### src/rtl/fifo_wr_framer.sv
// Frames an upstream byte stream into a dual-clock FIFO as a sync header,
// the payload bytes and (when FRAMER_CHECKSUM_EN is defined) a checksum.
//
// Optional feature macro: FRAMER_CHECKSUM_EN
//   defined   : each frame ends with a trailer byte, the mod-256 sum of
//               its payload bytes
//   undefined : no trailer; the frame ends with its last payload byte
//
// Ports
//   clk_w     : write-domain clock, rising edge
//   rst       : asynchronous active-high reset
//   s_data    : upstream payload byte
//   s_valid   : s_data valid
//   s_last    : s_data is the final payload byte of the frame
//   s_ready   : byte accepted this cycle
//   buf_full  : downstream FIFO full
//   buf_in    : byte written into the FIFO
//   wr_en     : FIFO write strobe
//   busy      : framer is not idle
//   frame_cnt : completed frames, wraps 255->0
//   err_len   : one-cycle pulse when a frame is cut at MAX_LEN
module fifo_wr_framer #(
  parameter logic [7:0] SYNC_BYTE = 8'hA5,
  parameter int         MAX_LEN   = 32
) (
  input  logic       clk_w,
  input  logic       rst,
  input  logic [7:0] s_data,
  input  logic       s_valid,
  input  logic       s_last,
  output logic       s_ready,
  input  logic       buf_full,
  output logic [7:0] buf_in,
  output logic       wr_en,
  output logic       busy,
  output logic [7:0] frame_cnt,
  output logic       err_len
);

  localparam logic [7:0] MaxLen = 8'(MAX_LEN);

`ifdef FRAMER_CHECKSUM_EN
  typedef enum logic [1:0] {
    IDLE, HDR, PAY, TRL
  } state_t;
`else
  typedef enum logic [1:0] {
    IDLE, HDR, PAY
  } state_t;
`endif

  state_t     state_q, state_d;
  logic [7:0] len_q, len_d;
  logic [7:0] fcnt_q, fcnt_d;
  logic       err_q, err_d;
  logic       take;
  logic       term;
`ifdef FRAMER_CHECKSUM_EN
  logic [7:0] csum_q, csum_d;
`endif

  always_ff @(posedge clk_w or posedge rst) begin
    if (rst) begin
      state_q <= IDLE;
      len_q   <= '0;
      fcnt_q  <= '0;
      err_q   <= 1'b0;
    end else begin
      state_q <= state_d;
      len_q   <= len_d;
      fcnt_q  <= fcnt_d;
      err_q   <= err_d;
    end
  end

`ifdef FRAMER_CHECKSUM_EN
  always_ff @(posedge clk_w or posedge rst) begin
    if (rst) csum_q <= '0;
    else     csum_q <= csum_d;
  end
`endif

  always_comb begin
    state_d = state_q;
    len_d   = len_q;
    fcnt_d  = fcnt_q;
    err_d   = 1'b0;
    s_ready = 1'b0;
    wr_en   = 1'b0;
    buf_in  = '0;
    take    = 1'b0;
    term    = 1'b0;
`ifdef FRAMER_CHECKSUM_EN
    csum_d  = csum_q;
`endif
    unique case (state_q)
      IDLE: begin
        // The waiting byte is only a trigger; PAY consumes it.
        if (s_valid) begin
          state_d = HDR;
          len_d   = '0;
`ifdef FRAMER_CHECKSUM_EN
          csum_d  = '0;
`endif
        end
      end
      HDR: begin
        buf_in = SYNC_BYTE;
        wr_en  = !buf_full;
        if (!buf_full) state_d = PAY;
      end
      PAY: begin
        s_ready = !buf_full;
        buf_in  = s_data;
        take    = s_valid && !buf_full;
        wr_en   = take;
        if (take) begin
          len_d = len_q + 8'd1;
`ifdef FRAMER_CHECKSUM_EN
          csum_d = csum_q + s_data;
`endif
          // A frame hitting MAX_LEN without s_last is forced closed.
          term  = s_last || (len_d == MaxLen);
          if (term) begin
            err_d = !s_last;
`ifdef FRAMER_CHECKSUM_EN
            state_d = TRL;
`else
            state_d = IDLE;
            fcnt_d  = fcnt_q + 8'd1;
`endif
          end
        end
      end
`ifdef FRAMER_CHECKSUM_EN
      TRL: begin
        buf_in = csum_q;
        wr_en  = !buf_full;
        if (!buf_full) begin
          state_d = IDLE;
          fcnt_d  = fcnt_q + 8'd1;
        end
      end
`endif
      default: state_d = IDLE;
    endcase
  end

  assign busy      = (state_q != IDLE);
  assign frame_cnt = fcnt_q;
  assign err_len   = err_q;

endmodule
### config.mk
export PLATFORM = asap7
export DESIGN_NAME = fifo_wr_framer
export DESIGN_NICKNAME = d
export VERILOG_FILES = /design/src/rtl/fifo_wr_framer.sv
export SDC_FILE = /design/constraint.sdc
export NUM_CORES = 1
export LEC_CHECK = 0
export BUFFER_PORTS_ARGS = -buffer_cell BUFx2_ASAP7_75t_R
export CAP_MARGIN = 25
export CORE_ASPECT_RATIO = 1.1
export CORE_MARGIN = 1
export CORE_UTILIZATION = 25
export CORNER = TC
export CTS_CLUSTER_DIAMETER = 30
export DETAILED_ROUTE_END_ITERATION = 10
export PLACE_DENSITY = 0.5
export SLEW_MARGIN = 20
export SYNTH_ARGS = -nofsm -noshare
export SYNTH_HDL_FRONTEND = slang
export SYNTH_SLANG_ARGS = --single-unit
### constraint.sdc
# times in ps, capacitances in fF
create_clock -name clk_w -period 340 [get_ports clk_w]
set_clock_uncertainty 10 [all_clocks]
set_input_delay 51 -clock clk_w [delete_from_list [all_inputs] [get_ports clk_w]]
set_output_delay 51 -clock clk_w [all_outputs]
set_load 1 [all_outputs]
==> results.yml <==
setup_path:
  cp.required_ps: 279
  criticalPathCategory: "reg -> out"
  crit_arrival_ps: 241
  crit_slowest_cell: "DFFASRHQNx1"
  max_stage_delay_ps: 67
  reg2reg_depth: 4
  crit_path_end_kind: "output port"
  crit_path_frequent_cell: "AND2x2"
  cp-start-kind: "flop"
  crit_chain: "BUFx3 > INVx1 > AND2x2 > AO21x1 > AND2x2 > BUFx2"
  crit_buf_inv: 3
  cp_max_fo: 6
  path_delay_family: "flip-flops"
  path_depth: 6
finish:
  syn_to_final_growth_pct: 30.7
  n_antenna_cell: 0
  n_fill_cell: 333
  drive_above_1_share_pct: 35.6
  nets: 188
  multi_input_area_sq_um: 8.09
  regArea_sq_um: 7.20
  final_area_sq_um: 22.1
  stdcell_count: 236
route:
  wl_per_cell_um: 1.34
  vias: 1257
  routed_wl_um: 316
  final_antenna_net_count: 0
  drt-initial-drc-count: 32
  route.detailed.drc: 0
  viasPerCell: 5.33
  dr.pass1.iters: 2
sta:
  slew_headroom_pct: 47.9
  maxSlewViolCount: 0
  fmax_ghz: 3.31
  hold_viol: 0
  worst_slew_pin_slew_ps: 167
  min_period_over_period_pct: 88.9
  setup_viol: 0
  rsz0062_at_grt: "false"
  fin_crit_ps: 302
  fin_hold_ws_ps: 6.99
  setup_tns_ps: 0
placed_design:
  hpwl_um: 243
  gp_congestion: 0.541
  dp_cells: 232
  dpl_cell_area_sq_um: 21.7
  port_buffers: 32
pwr:
  switching_share_pct: 39.6
  p_leak_nw: 14.8
  clkPwrFrac_pct: 15.8
  p_per_area_nw_per_um2: 12300
  vdd_drop_max_mv: 1.98
  combPwrFrac_pct: 49.1
  p_int_w: 0.000164
  seq_power_share_pct: 35.1
  switching_power_w: 0.000107
clock_network:
  cts_max_level: 1
  cts_resized: 0
  insertion_delay_ps: 46
  cts.sinks: 19
  cts_buffer_depth: 2
  clockRootBuffer: "BUFx2"
  clk_pin_slew_ps: 36
  holdBufCountCts: 0
  cts_tree: "done"
  numCtsBuffers: 3
  cts_setup_buffers: 0
logic_synthesis:
  yosys.area_share.xor_xnor_pct: 7.07
  synth-adder-area-share_pct: 0
  ys_types: 25
  synth-simple-area-share_pct: 24.1
  ys_seq_elements: 19
  yosys.area.top_type: "DFFASRHQNx1"
  synth.area.top_cells: "DFFASRHQNx1 43%, INVx1 5.4%, XNOR2x1 5.2%"
  yosysTopAreaCellShare_pct: 42.6
  synth-seq-area-share_pct: 42.6
  synth_comb_area_leader: "simple AND/OR/NAND/NOR gates"
  avgSynthCellArea_sq_um: 0.139
  syn-instance-count: 122
  ys.warnings.count: 1
  synth-compound-area-share_pct: 16.7
  netlist_area_sq_um: 16.9
floorplan:
  start_util_pct: 26.0
  io_pins: 33
  die_area_sq_um: 105
  num_rows: 31
  coreArea_sq_um: 65.1
  die_x_um: 9.84
  die_height_um: 10.6
grt:
  gr-total-overflow: 0
  grt_pass1_wl_um: 535
  grt_usage_pct: 3.89
  grt_max_degree: 20
  grt_pass1_vias: 1179
job:
  max_cap_violations: 0
hold_path:
  hold_class: "in -> reg"
  hold_path_depth: 3
run_status:
  outcome: "finished clean"
[cell usage in the layout (no fill, tap or decap), drive strengths merged, types with 3 or more instances in the layout]
cell type  Yosys  final
AND2           6      6
OA21           7      7
INV           21     21
OR4            8      8
OR3            5      5
NAND2          4      4
OR2            3      3
DFFASRHQN     19     19
TIEHI          1     19
OR5            4      4
XNOR2          7      7
AO21           6      6
BUF            7     41
OAI21          7      7
AND3           6      6
[power by group through the flow]
stage | Combinational, W | Clock, W | Sequential [W]
finish | 0.000133 | 0.0000427 | 0.0000951
global route | 0.000141 | 0.0000459 | 0.0000970
CTS | 0.000135 | 0.0000443 | 0.0000952
detailed placement | 0.000134 | 0 | 0.0000971
global placement | 0.000135 | 0 | 0.0000972
floorplan | 0.000102 | 0 | 0.0000888
[cell families (layout without fill, tap and decap cells)]
| group | after synthesis | in the layout |
|---|---|---|
| buffers and inverters | 28 | 62 |
| and+or+nand+nor | 41 | 41 |
| DFF | 19 | 19 |
| other | 1 | 19 |
| AOI/OAI and AO/OA | 26 | 26 |
| xor gates and xnor gates | 7 | 7 |
[layout make-up]
class                           count  share of cell area (%)
Tie cell                           19                    3.76
Inverter                           21                    4.16
Multi-Input combinational cell     74                    36.6
Sequential cell                    19                    32.6
Timing Repair Buffer               37                    12.8
Tap cell                           62                    8.18
Clock buffer                        4                    1.91
[tightest hold or removal path, stage by stage]
cell and delay (ps):
BUFx2 14, OR3x1 13, INVx1 6
[state kept, by name, summed over array words and instances (netlist names)]
signal,cells
frame_cnt,8
len_q,8
state_q,2
err_len,1
[stage by stage]
stage	setup WS [ps]	power, W	util (%)
after detailed placement	56.9	0.000231	33.3
after floorplan	45.8	0.000191	-
after global placement	58.0	0.000232	33.3
after global routing	23.8	0.000284	34.0
after CTS	34.6	0.000274	34.0
final	37.8	0.000271	34.0
[Yosys cell counts]
cell type,n
DFFASRHQNx1,19
OR4x1,6
BUFx2,5
BUFx6f,2
NAND3x1,1
INVx1,21
AND2x2,6
XNOR2x1,5
NOR3x1,2
OR5x1,4
XNOR2x2,2
NAND2x1,4
AO32x1,2
OR4x2,2
AO21x1,6
NOR2x1,2
OAI22x1,2
OA211x2,1
OAI21x1,7
TIEHIx1,1
OR3x1,5
AO22x1,1
AND3x1,6
OA21x2,7
OR2x2,3
[routing by layer]
metal / GRT usage, % / wire length, um
M5: 1.96 / 12
M2: 8.63 / 132
M4: 1.70 / 28
M3: 6.91 / 142
M7: 0 / 0
M6: 0 / 0
[path summary, 6_finish.rpt]
kind / from / end / slack, ps
worst max-delay path: state_q[1] / wr_en / 38
worst min-delay path: s_last / err_len / 7
worst max register to register: len_q[1] / frame_cnt[7] / 63
worst min register to register: len_q[4] / len_q[4] / 49
max in group asynchronous: rst / len_q[2] / 259
min in group asynchronous: rst / frame_cnt[7] / 30
No activity file was read; power rests on OpenSTA's default activity.
